<file path="src/rtl/div_seq_32b.sv">
// div_seq_32b: sequential signed divider for the DIV instruction.
// One restoring shift-subtract step per clock on the operand magnitudes,
// followed by a sign-fix step. The quotient goes to LO and the remainder to HI.
//
//   state  | meaning
//   -------+------------------------------------------------------------
//   S_IDLE | waiting for i_start
//   S_CALC | one restoring step per edge, WIDTH steps in total
//   S_FIX  | apply the result signs and load the output registers
//   S_DONE | o_done pulse; a new i_start is accepted here as in S_IDLE
module div_seq_32b #(
   parameter int WIDTH = 32
) (
   input  logic             i_clk,
   input  logic             i_clr,
   input  logic             i_start,
   input  logic [WIDTH-1:0] i_dividend,
   input  logic [WIDTH-1:0] i_divisor,
   output logic             o_busy,
   output logic             o_done,
   output logic [WIDTH-1:0] o_quotient,
   output logic [WIDTH-1:0] o_remainder,
   output logic             o_div_by_zero
);

   localparam int CW = $clog2(WIDTH);
   localparam logic [CW-1:0] LAST_STEP = CW'(WIDTH - 1);

   typedef enum logic [1:0] {
      S_IDLE,
      S_CALC,
      S_FIX,
      S_DONE
   } state_t;

   state_t            r_state;
   state_t            w_next;

   logic [WIDTH-1:0]  r_q;
   logic [WIDTH-1:0]  r_rem;
   logic [WIDTH-1:0]  r_dvs;
   logic [CW-1:0]     r_cnt;
   logic              r_sign_q;
   logic              r_sign_r;
   logic [WIDTH-1:0]  r_quot_out;
   logic [WIDTH-1:0]  r_rem_out;
   logic              r_dbz;

   logic              w_accept;
   logic              w_div_zero;
   logic [WIDTH-1:0]  w_dvd_mag;
   logic [WIDTH-1:0]  w_dvs_mag;
   logic [WIDTH:0]    w_shift;
   logic [WIDTH:0]    w_trial;

   // Starts are honoured only when not busy: in IDLE, or back-to-back in DONE.
   assign w_accept   = i_start && ((r_state == S_IDLE) || (r_state == S_DONE));
   assign w_div_zero = (i_divisor == '0);

   // Plain WIDTH-bit negation: the most negative value maps onto itself, which
   // is the right magnitude when read as unsigned.
   assign w_dvd_mag = i_dividend[WIDTH-1] ? -i_dividend : i_dividend;
   assign w_dvs_mag = i_divisor[WIDTH-1]  ? -i_divisor  : i_divisor;

   // The partial remainder is always below the divisor, so WIDTH bits hold it;
   // only the shifted trial value needs the extra bit for the borrow.
   assign w_shift = {r_rem, r_q[WIDTH-1]};
   assign w_trial = w_shift - {1'b0, r_dvs};

   // State register.
   always_ff @(posedge i_clk) begin
      if (i_clr) begin
         r_state <= S_IDLE;
      end else begin
         r_state <= w_next;
      end
   end

   // Next-state decode.
   always_comb begin
      w_next = r_state;
      case (r_state)
         S_IDLE: begin
            if (w_accept) begin
               w_next = w_div_zero ? S_DONE : S_CALC;
            end
         end
         S_CALC: begin
            if (r_cnt == LAST_STEP) begin
               w_next = S_FIX;
            end
         end
         S_FIX: begin
            w_next = S_DONE;
         end
         S_DONE: begin
            if (w_accept) begin
               w_next = w_div_zero ? S_DONE : S_CALC;
            end else begin
               w_next = S_IDLE;
            end
         end
         default: begin
            w_next = S_IDLE;
         end
      endcase
   end

   // Status outputs decode straight from the state register.
   always_comb begin
      o_busy = 1'b0;
      o_done = 1'b0;
      case (r_state)
         S_CALC,
         S_FIX:   o_busy = 1'b1;
         S_DONE:  o_done = 1'b1;
         default: ;
      endcase
   end

   // Operand capture, restoring steps and result registers.
   always_ff @(posedge i_clk) begin
      if (i_clr) begin
         r_q        <= '0;
         r_rem      <= '0;
         r_dvs      <= '0;
         r_cnt      <= '0;
         r_sign_q   <= 1'b0;
         r_sign_r   <= 1'b0;
         r_quot_out <= '0;
         r_rem_out  <= '0;
         r_dbz      <= 1'b0;
      end else if (w_accept) begin
         r_q      <= w_dvd_mag;
         r_dvs    <= w_dvs_mag;
         r_rem    <= '0;
         r_cnt    <= '0;
         r_sign_q <= i_dividend[WIDTH-1] ^ i_divisor[WIDTH-1];
         r_sign_r <= i_dividend[WIDTH-1];
         if (w_div_zero) begin
            r_quot_out <= '1;
            r_rem_out  <= i_dividend;
            r_dbz      <= 1'b1;
         end
      end else if (r_state == S_CALC) begin
         r_cnt <= r_cnt + CW'(1);
         if (!w_trial[WIDTH]) begin
            r_rem <= w_trial[WIDTH-1:0];
            r_q   <= {r_q[WIDTH-2:0], 1'b1};
         end else begin
            r_rem <= w_shift[WIDTH-1:0];
            r_q   <= {r_q[WIDTH-2:0], 1'b0};
         end
      end else if (r_state == S_FIX) begin
         r_quot_out <= r_sign_q ? -r_q : r_q;
         r_rem_out  <= r_sign_r ? -r_rem : r_rem;
         r_dbz      <= 1'b0;
      end
   end

   assign o_quotient    = r_quot_out;
   assign o_remainder   = r_rem_out;
   assign o_div_by_zero = r_dbz;

endmodule

</file>
<file path="config.mk">
export PLATFORM = asap7
export DESIGN_NAME = div_seq_32b
export DESIGN_NICKNAME = d
export VERILOG_FILES = /design/src/rtl/div_seq_32b.sv
export SDC_FILE = /design/constraint.sdc
export NUM_CORES = 1
export LEC_CHECK = 0
export CORE_MARGIN = 1
export CORE_UTILIZATION = 45
export CORNER = WC
export CTS_CLUSTER_SIZE = 14
export DETAILED_ROUTE_END_ITERATION = 10
export DONT_BUFFER_PORTS = 1
export RECOVER_POWER = 50
export SYNTH_ARGS = -nofsm -noshare
export SYNTH_HDL_FRONTEND = slang
export SYNTH_SLANG_ARGS = --single-unit
export TNS_END_PERCENT = 50
</file>
<file path="constraint.sdc">
# times in ps, capacitances in fF
create_clock -name i_clk -period 1330 [get_ports i_clk]
set_input_delay 133 -clock i_clk [delete_from_list [all_inputs] [get_ports i_clk]]
set_output_delay 133 -clock i_clk [all_outputs]
set_load 0.5 [all_outputs]
</file>
==> results of run 1 <==
[state kept, by name, summed over array words and instances (netlist names)]
register / cells
o_div_by_zero: 1
o_quotient: 32
o_remainder: 32
r_cnt: 5
r_dvs: 32
r_q: 32
r_rem: 32
r_sign_q: 1
r_sign_r: 1
r_state: 2
[per-stage QoR]
step	instances	worst slack [ps]	util, %	area (um^2)
2_1_floorplan	1577	529	-	192
3_3_place_gp	1588	399	44.1	187
3_5_place_dp	1588	391	44.1	187
4_1_cts	1621	480	45.5	193
5_1_grt	1622	308	45.5	193
6_report	1622	344	45.5	193
[path summary, 6_finish.rpt]
kind	start	end	slack, ps	depth (start not counted)
worst min register to register	o_remainder[28]$_SDFFE_PP0P_	o_remainder[28]$_SDFFE_PP0P_	86	1
worst max-delay path	r_state[1]$_SDFFE_PP0P_	r_q[29]$_SDFFE_PP0P_	344	9
worst max register to register	r_state[1]$_SDFFE_PP0P_	r_q[29]$_SDFFE_PP0P_	344	9
worst min-delay path	i_clr	o_remainder[20]$_SDFFE_PP0P_	9	1
[cells by family after synthesis]
group	count (synthesis)	synth area share, %
compound gates	476	29.2
xor+xnor	164	13.7
fa+ha+maj	9	0.652
buf+inv	303	9.22
flops	170	25.8
simple gates	455	21.4
[worst max-delay path: cells and delay by family (launching register included)]
family	cells	cell delay [ps]
flip-flops	1	165
buffers and inverters	3	362
AO/OA/AOI/OAI	3	120
AND/OR/NAND/NOR	3	274
[area by class of cell]
type	instances	area, um^2	share of cell area (%)
multi-input combinational	1104	125	64.9
sequential	170	49.6	25.8
inverter	153	6.71	3.48
clock buffer	23	4.56	2.37
tap	152	4.43	2.30
clock inverter	9	1.47	0.765
timing repair buffer	11	0.816	0.424
[timing repair]
item                                    in CTS  in global routing
resized for setup                            0                  0
hold buffers                                 1                  1
endpoints found under the setup margin       0                  0
hold endpoints to repair                     6                  1
[power groups by stage]
stage / combinational [mW] / clock (mW) / sequential [mW]
floorplan: 0.157 / 0 / 0.140
global placement: 0.164 / 0 / 0.146
detailed placement: 0.165 / 0 / 0.146
CTS: 0.165 / 0.109 / 0.142
global route: 0.173 / 0.114 / 0.143
finish: 0.167 / 0.108 / 0.142
[cells in the final DEF, fill, tap and decap left out, types with 2 or more instances in the layout]
master / n
AND2x2: 103
AND3x1: 76
AND4x1: 12
AND5x1: 10
AO211x2: 2
AO21x1: 123
AO221x1: 62
AO22x1: 9
AO31x2: 2
AO32x1: 13
AOI211x1: 28
AOI21x1: 31
AOI221x1: 5
AOI22x1: 2
BUFx10: 19
BUFx2: 12
DFFHQNx1: 168
DFFHQNx2: 2
INVx1: 152
INVx3: 5
MAJx2: 8
NAND2x1: 81
NAND3x1: 3
NOR2x1: 26
NOR3x1: 2
OA211x2: 100
OA21x2: 69
OA222x2: 3
OA22x2: 3
OAI21x1: 14
OAI22x1: 6
OR2x2: 39
OR3x1: 73
OR4x1: 21
OR5x1: 8
XNOR2x2: 138
XOR2x2: 26
[layer usage]
metal	vias to the layer above	share of wire, %
M7	-	0
M6	0	0
M5	0	2.6
M4	116	8.6
M3	725	50
M2	7804	38
M1	5285	-
==> results.ini, run 1 <==
[status]
status=complete, but fails checks
violations=max-slew violations

[yosys]
ys_seq_area_share_pct=25.8
yosysTopAreaCell=DFFHQNx1
synth.net_count=1645
syn_area_per_cell_um2=0.122
synth_cell_types=42
syn_area_um2=192
synth.top_cell.area_share_pct=25.8
yosysMostFrequentCell=DFFHQNx1
yosys_warnings=1
ys_ff_latch=170
yosys-top-cells-area=DFFHQNx1, XNOR2x2, OA211x2
synthArstFlopShare_pct=0
syn_inst=1577
synth_common_cells=DFFHQNx1, INVx1, BUFx2
ys.flop_type=DFFHQNx1

[floorplan]
rows=76
core_area_um2=423
dieArea_um2=514
chipHeight_um=22.7
initial_utilization_pct=45.4
io_pins=134
die_x_um=22.7

[cts]
cts_buffers=17
clk_latency_ps=135
cts_tree=built
cts.path.max_buffers=2
clk_pin_slew_ps=27
root_buffer=BUFx4
htreeDepth=4
clock-sinks=170
post-cts-setup-buffer-count=0

[timing]
max_freq_mhz=1010
report.final.slew_viol_count=177
rsz0062_at_grt=no
finalCritPeriodShare_pct=74.2
fin_crit_ps=986
fin_hold_ws_ps=9.00
fin_setup_tns_ps=0
hold_viol_final=0
setup_violations=0
fin_skew_ps=11.0
worst_slew_pin_slew_ps=569
slew_headroom_pct=-77.9

[route]
wl_m2_mm=1.87
wl_m3_mm=2.47
drt_pass1_iterations=4
vias_per_cell=8.59
wl_per_cell_um=3.02
drc=0
wl_m4_um=423
dr_total_vias=13900
drt_iter0_markers=377
drt_wl_total_mm=4.90
drtAntennaViolNets=0

[final_layout]
area_growth_syn_to_layout_pct=0.151
diodes=0
nets=1525
drive_above_1_share_pct=37.0
fillerInstances=2151

[placement]
dpl.hpwl_mm=3.69
io_buffers=0
gp_congestion=0.584

[power_and_ir_drop]
p_per_area_nw_per_um2=2170
pwr-share-seq_pct=34.1
combPwrFrac_pct=40.0
p_sw_mw=0.136
ir_drop_v=0.000974
swShare_pct=32.6
p_clk_share_pct=26.0
p_total_mw=0.417
leakage_nw=2280
power.internal_mw=0.279

[global_route]
grt_max_degree=92
grt_remaining_overflow=0
grt_first_pass_wirelength_mm=7.18
grt_pass1_vias=12200
gr-usage-m4_pct=3.34
top_usage_layer=M2
grt_util_m3_pct=23.7
grt.total_usage_pct=11.4
grt.m2_usage_pct=25.6

[worst_setup_path]
cp-end-kind=flop
crit_type=reg2reg
cp-start-kind=flop
path_max_fanout=84
cpPeakStageDelay_ps=243
crit_slowest_cell=BUFx2
required_ps=1433
cp_data_arrival_time_ps=1090
crit_path_cell_trace=INVx1, NAND2x1, AND3x1, BUFx2, NAND2x1, INVx1, AOI221x1, OA21x2, AOI211x1

[min_path]
min_path_type=in2reg

[flow_run]
max-cap-violations=0

Note: power is estimated with default switching activity, not from simulation.
==> inputs of run 2 (changes only) <==
ABC_AREA = 1   (was default)
clock period = 831 ps   (was 1330 ps; I/O delays follow)
==> run 2 against run 1 <==
Against the previous run:
- the flow still finishes with violations (max-slew violations)
- maximum frequency up 29%
- largest power group unchanged
- global-route usage down 0.51 points
- die area up 17%
==> results.ini, run 2 <==
[status]
status=complete, but fails checks
violations=max-slew violations

[timing]
setup_slack_ps=69.1  ; -274 ps
fin_skew_ps=10.3  ; -0.665 ps
hold_viol_final=0  ; unchanged
rsz0062_at_grt=no
fin_hold_ws_ps=7.93  ; -1.08 ps
slew_headroom_pct=-55.0  ; +23 points
report.final.slew_viol_count=54  ; -69%
max_freq_mhz=1310  ; +29%
finalCritPeriodShare_pct=91.7  ; +18 points
fin_setup_tns_ps=0  ; unchanged
worst_slew_pin_slew_ps=496  ; -73.1 ps
fin_crit_ps=762  ; -225 ps
setup_violations=0  ; unchanged

[power_and_ir_drop]
leakage_nw=2860  ; +26%
ir_drop_v=0.00141  ; +45%
p_per_area_nw_per_um2=3660  ; +69%

[global_route]
grt_max_degree=63  ; -32%
grt_first_pass_wirelength_mm=8.20  ; +14%
grt.total_usage_pct=10.8  ; -0.51 points
grt_pass1_vias=15100  ; +23%
grt_remaining_overflow=0  ; unchanged

[route]
wl_m4_um=377  ; -11%
drt_wl_total_mm=5.38  ; +9.8%
wl_per_cell_um=2.46  ; -19%
vias_per_cell=7.44  ; -13%
dr_total_vias=16300  ; +17%
drt_iter0_markers=189  ; -50%
wl_m3_mm=2.68  ; +8.3%
drc=0  ; unchanged
drtAntennaViolNets=0  ; unchanged
drt_pass1_iterations=4  ; unchanged
wl_m2_mm=2.14  ; +14%

[final_layout]
fin_util_pct=47.3  ; +1.8 points
nets=2079  ; +36%
area_growth_syn_to_layout_pct=4.12
final_area_um2=239  ; +24%
final_common_cell=INVx1
diodes=0  ; unchanged
layout_common_cells=INVx1, NOR2x1, AOI21x1
drive_above_1_share_pct=20.3  ; -17 points

[min_path]
min_from=i_dividend[17]
min_path_type=in2reg
whs_path_depth=3  ; +2
worstHoldEndpoint=r_q[17]$_SDFFE_PP0P_

[cts]
clk_pin_slew_ps=22  ; -5 ps
post-cts-setup-buffer-count=0  ; unchanged
root_buffer=BUFx8
cts.path.max_buffers=2  ; unchanged
ctsHoldBuffers=54  ; +53
clk_latency_ps=121  ; -14 ps
cts_buffers=17  ; unchanged
htreeDepth=4  ; unchanged
cts_tree=built
clock-sinks=170  ; unchanged

[worst_setup_path]
required_ps=921  ; -512 ps
r2r_cells=10  ; +1
rrSetupSlack_ps=69  ; -274 ps
cp-start-kind=flop
reg2reg_from=r_state[1]$_SDFFE_PP0P_
timing.rr.end=r_q[30]$_SDFFE_PP0P_
path_max_fanout=53  ; -37%
cp_data_arrival_time_ps=852  ; -238 ps
crit_type=reg2reg
cp-end-kind=flop

[yosys]
syn_area_per_cell_um2=0.113  ; -7.3%
synth_common_cells=INVx1, NOR2x1, AOI21x1
synth.top_cell.area_share_pct=21.6  ; -4.1 points
synth_cell_types=43  ; +2.4%
ys_seq_area_share_pct=21.6  ; -4.1 points
yosys_warnings=1  ; unchanged
yosysMostFrequentCell=INVx1
syn_area_um2=229  ; +19%
synth.net_count=2094  ; +27%
yosys-top-cells-area=DFFHQNx1, AOI21x1, OAI21x1
ys_ff_latch=170  ; unchanged
yosysTopAreaCell=DFFHQNx1
synthArstFlopShare_pct=0  ; unchanged
ys.flop_type=DFFHQNx1
syn_inst=2026  ; +28%

[floorplan]
die_x_um=24.6  ; +8.3%
rows=83  ; +9.2%
io_pins=134  ; unchanged
core_area_um2=505  ; +19%
initial_utilization_pct=45.4  ; about the same
dieArea_um2=603  ; +17%
chipHeight_um=24.6  ; +8.3%

[flow_run]
max-cap-violations=0  ; unchanged

[placement]
gp_congestion=0.567  ; -2.9%
dpl.hpwl_mm=4.21  ; +14%
io_buffers=0  ; unchanged
dpl_cell_area_um2=226  ; +21%
dpl_worst_slack_ps=139  ; -252 ps

[run 2: changes by cell type after synthesis, sizes merged, moves of 57 or more]
cell | before | now
AO21 | 123 | 200
AO221 | 62 | 1
AOI21 | 31 | 213
INV | 153 | 266
NAND2 | 81 | 219
NOR2 | 26 | 253
OA211 | 100 | 3
OAI21 | 14 | 186
OR3 | 73 | 16
XNOR2 | 138 | 34
XOR2 | 26 | 95
[run 2: worst max-delay path, stage by stage (launching register included)]
cell and delay, ps:
DFFHQNx2 105, INVx1 31, NOR2x1 31, NOR2x2 20
AND2x2 95, BUFx2 227, NAND2x1 71, OA21x2 51
AOI21x1 24, OAI21x1 19, AOI21x1 23
[run 2: area by class of cell]
| class | count | area (um^2) |
|---|---|---|
| timing repair buffer | 80 | 6.11 |
| clock buffer | 19 | 6.18 |
| clock inverter | 13 | 2.46 |
| inverter | 266 | 11.8 |
| fill | 2694 | 266 |
| tap | 166 | 4.84 |
| sequential | 170 | 49.6 |
| multi-input combinational | 1476 | 157 |
[run 2: routing by layer]
metal	track usage [%]	share of wire [%]	vias up
M5	2.51	3.0	6
M4	2.25	7.0	119
M6	0.551	0.19	2
M1	-	-	6517
M7	0.607	0.22	-
M3	22.4	50	690
M2	24.7	40	8957
[run 2: logic make-up after synthesis]
logic type | Yosys count | share of synthesized area, %
AO/OA/AOI/OAI | 676 | 31.6
XOR/XNOR | 129 | 9.06
adder cells (fa/ha/maj) | 2 | 0.146
buffers and inverters | 380 | 9.58
flip-flops | 170 | 21.6
AND/OR/NAND/NOR | 669 | 28.0
[run 2: per-stage QoR]
step / total power, mW / instances
floorplan: 0.613 / 2026
global placement: 0.640 / 2104
detailed placement: 0.642 / 2104
CTS: 0.876 / 2190
global route: 0.903 / 2190
finish: 0.873 / 2190
[run 2: how the worst max path moves through the flow]
| stage | to | slack, ps | from | depth (start not counted) |
|---|---|---|---|---|
| 2_1_floorplan | r_rem[7]$_SDFFE_PP0P_ | 233 | r_q[31]$_SDFFE_PP0P_ | 14 |
| 3_3_place_gp | r_rem[2]$_SDFFE_PP0P_ | 149 | r_q[31]$_SDFFE_PP0P_ | 13 |
| 3_5_place_dp | r_rem[2]$_SDFFE_PP0P_ | 139 | r_q[31]$_SDFFE_PP0P_ | 13 |
| 4_1_cts | r_rem[2]$_SDFFE_PP0P_ | 132 | r_q[31]$_SDFFE_PP0P_ | 13 |
| 5_1_grt | r_q[29]$_SDFFE_PP0P_ | 50 | r_state[1]$_SDFFE_PP0P_ | 10 |
| 6_report | r_q[30]$_SDFFE_PP0P_ | 69 | r_state[1]$_SDFFE_PP0P_ | 10 |
[run 2: power breakdown]
group          leakage (nW)  internal [mW]  switching (mW)  total, mW
clock network           162          0.136          0.0945      0.230
logic                  2250          0.163           0.239      0.404
registers               450          0.215          0.0230      0.238
total                  2860          0.514           0.356      0.873
==> inputs of run 3 (changes only) <==
HOLD_SLACK_MARGIN = 8.0   (was default)
clock period = 630 ps   (was 831 ps; I/O delays follow)
==> run 3 against run 2 <==
Against the previous run:
- the flow now finishes without violations
- maximum frequency up 23%
- sequential power is 30% higher
- total power rose by 33%
- first-iteration DRC count increased by 19%
- worst hold slack better by 3.2 ps
- wire length grew 5.0%
- count of clock-buffer cells in the layout grew 1
- global-route usage increased by 0.51 points
- critical path depth increased by 3
- clock power up 28%
- critical path type unchanged
- largest cell class unchanged
==> results.ini, run 3 (synthesized netlist as in run 2, its figures left out) <==
[status]
status=completed

[final_layout]
nets=2222  ; +6.9%
layout_common_cells=INVx1, NOR2x1, AOI21x1
drive_above_1_share_pct=25.6  ; +5.3 points
area_growth_syn_to_layout_pct=8.56
fin_util_pct=49.3  ; +2.0 points
diodes=0  ; unchanged
final_common_cell=INVx1
finalNonFillerCells=2333  ; +6.5%

[route]
drtAntennaViolNets=0  ; unchanged
drt_wl_total_mm=5.65  ; +5.0%
dr_total_vias=17000  ; +4.1%
drc=0  ; unchanged
wl_per_cell_um=2.42  ; -1.5%
vias_per_cell=7.27  ; -2.2%
drt_pass1_iterations=4  ; unchanged
drt_iter0_markers=225  ; +19%

[global_route]
grt_pass1_vias=15600  ; +3.7%
grt.total_usage_pct=11.3  ; +0.51 points
grt_max_degree=71  ; +13%
grt_first_pass_wirelength_mm=8.53  ; +4.0%
grt_remaining_overflow=0  ; unchanged

[cts]
htreeDepth=4  ; unchanged
clock-sinks=170  ; unchanged
clk_pin_slew_ps=22  ; about the same
cts_buffers=17  ; unchanged
post-cts-setup-buffer-count=0  ; unchanged
clk_latency_ps=123  ; +3 ps
root_buffer=BUFx8
cts_tree=built
cts.path.max_buffers=2  ; unchanged

[worst_setup_path]
path_max_fanout=70  ; +32%
cp-end-kind=flop
rrSetupSlack_ps=13  ; -56 ps
required_ps=723  ; -198 ps
reg2reg_from=r_state[0]$_SDFFE_PP0P_
cp_data_arrival_time_ps=710  ; -141 ps
cp-start-kind=flop
r2r_cells=13  ; +3
crit_type=reg2reg
timing.rr.end=r_q[10]$_SDFFE_PP0P_

[min_path]
min_path_type=in2reg
min_from=i_dividend[20]
worstHoldEndpoint=o_remainder[20]$_SDFFE_PP0P_
whs_path_depth=5  ; +2

[flow_run]
max-cap-violations=0  ; unchanged

[timing]
fin_crit_ps=617  ; -145 ps
setup_violations=0  ; unchanged
slew_headroom_pct=15.3  ; +70 points
fin_hold_ws_ps=11.1  ; +3.16 ps
report.final.slew_viol_count=0  ; -100%
worst_slew_pin_slew_ps=271  ; -225 ps
hold_viol_final=0  ; unchanged
finalCritPeriodShare_pct=97.9  ; +6.3 points
max_freq_mhz=1620  ; +23%
rsz0062_at_grt=yes
fin_skew_ps=12.1  ; +1.84 ps

[power_and_ir_drop]
ir_drop_v=0.00179  ; +27%
p_per_area_nw_per_um2=4670  ; +28%
leakage_nw=3060  ; +6.8%

[floorplan]
io_pins=134  ; unchanged
rows=83  ; unchanged
dieArea_um2=603  ; unchanged
initial_utilization_pct=45.4  ; unchanged
chipHeight_um=24.6  ; unchanged
core_area_um2=505  ; unchanged
die_x_um=24.6  ; unchanged

[placement]
dpl.hpwl_mm=4.30  ; +2.3%
io_buffers=0  ; unchanged
dp.cells=2148  ; +2.1%
gp_congestion=0.587  ; +3.5%

==> run 3: cell count changes in the layout (fill, tap and decap cells not counted), moves of 2 or more <==
cell,change
BUFx2,+132
BUFx3,+4
BUFx6f,+5
INVx3,+2
CKINVDCx5p33,-3
==> run 3: timing repair <==
action	CTS	global route
endpoints found under the setup margin	0	12
endpoints found under the hold margin	93	17
hold buffers	137	16
==> run 3: worst max-delay path, cell delays in order (launching register included) <==
cell and delay [ps]:
DFFHQNx1 100, INVx1 39, NOR2x2 25, NOR2x2 23
AND2x4 47, INVx4 27, BUFx8 61, OR3x1 55
OA21x2 35, NOR2x1 16, BUFx2 28, AO21x1 32
BUFx2 29, AOI21x1 16
==> run 3: cell type report <==
cell class                      count  area [um^2]
Clock buffer                       20         6.07
Clock inverter                     12         1.69
Multi-Input combinational cell   1476          158
Timing Repair Buffer              223         17.1
Inverter                          266         11.8
Tap cell                          166         4.84
Fill cell                        2730          256
Sequential cell                   170         49.6
==> run 3: power by group <==
part	switching, mW	total (mW)	internal, mW
combinational	0.327	0.558	0.228
clock	0.122	0.295	0.173
sequential	0.0251	0.309	0.283
total	0.474	1.16	0.684
==> run 3: worst max path at each step <==
stage,start,end,slack [ps],depth (start not counted)
floorplan,r_q[31]$_SDFFE_PP0P_,r_rem[7]$_SDFFE_PP0P_,32,14
global placement,r_q[31]$_SDFFE_PP0P_,r_rem[29]$_SDFFE_PP0P_,35,13
detailed placement,r_rem[22]$_SDFFE_PP0P_,r_rem[26]$_SDFFE_PP0P_,28,12
CTS,r_q[31]$_SDFFE_PP0P_,r_rem[26]$_SDFFE_PP0P_,18,13
global route,r_state[0]$_SDFFE_PP0P_,r_q[10]$_SDFFE_PP0P_,-6,13
finish,r_state[0]$_SDFFE_PP0P_,r_q[10]$_SDFFE_PP0P_,13,13
==> run 3: metrics by stage <==
stage	area, um^2	setup TNS, ps	setup WS, ps	power, mW
after CTS	247	0	18.2	1.16
after global routing	249	-26.0	-5.92	1.20
after global placement	230	0	35.1	0.850
after floorplan	229	0	31.5	0.808
final	249	0	13.0	1.16
after detailed placement	230	0	28.1	0.853
==> run 3: routing by layer <==
metal	GRT usage (%)	vias up	routed length (um)
M2	25.1	9182	2190
M6	0	0	0
M4	3.85	138	487
M5	2.74	4	182
M3	23.4	838	2780
M7	0.00919	-	0
M1	-	6804	-
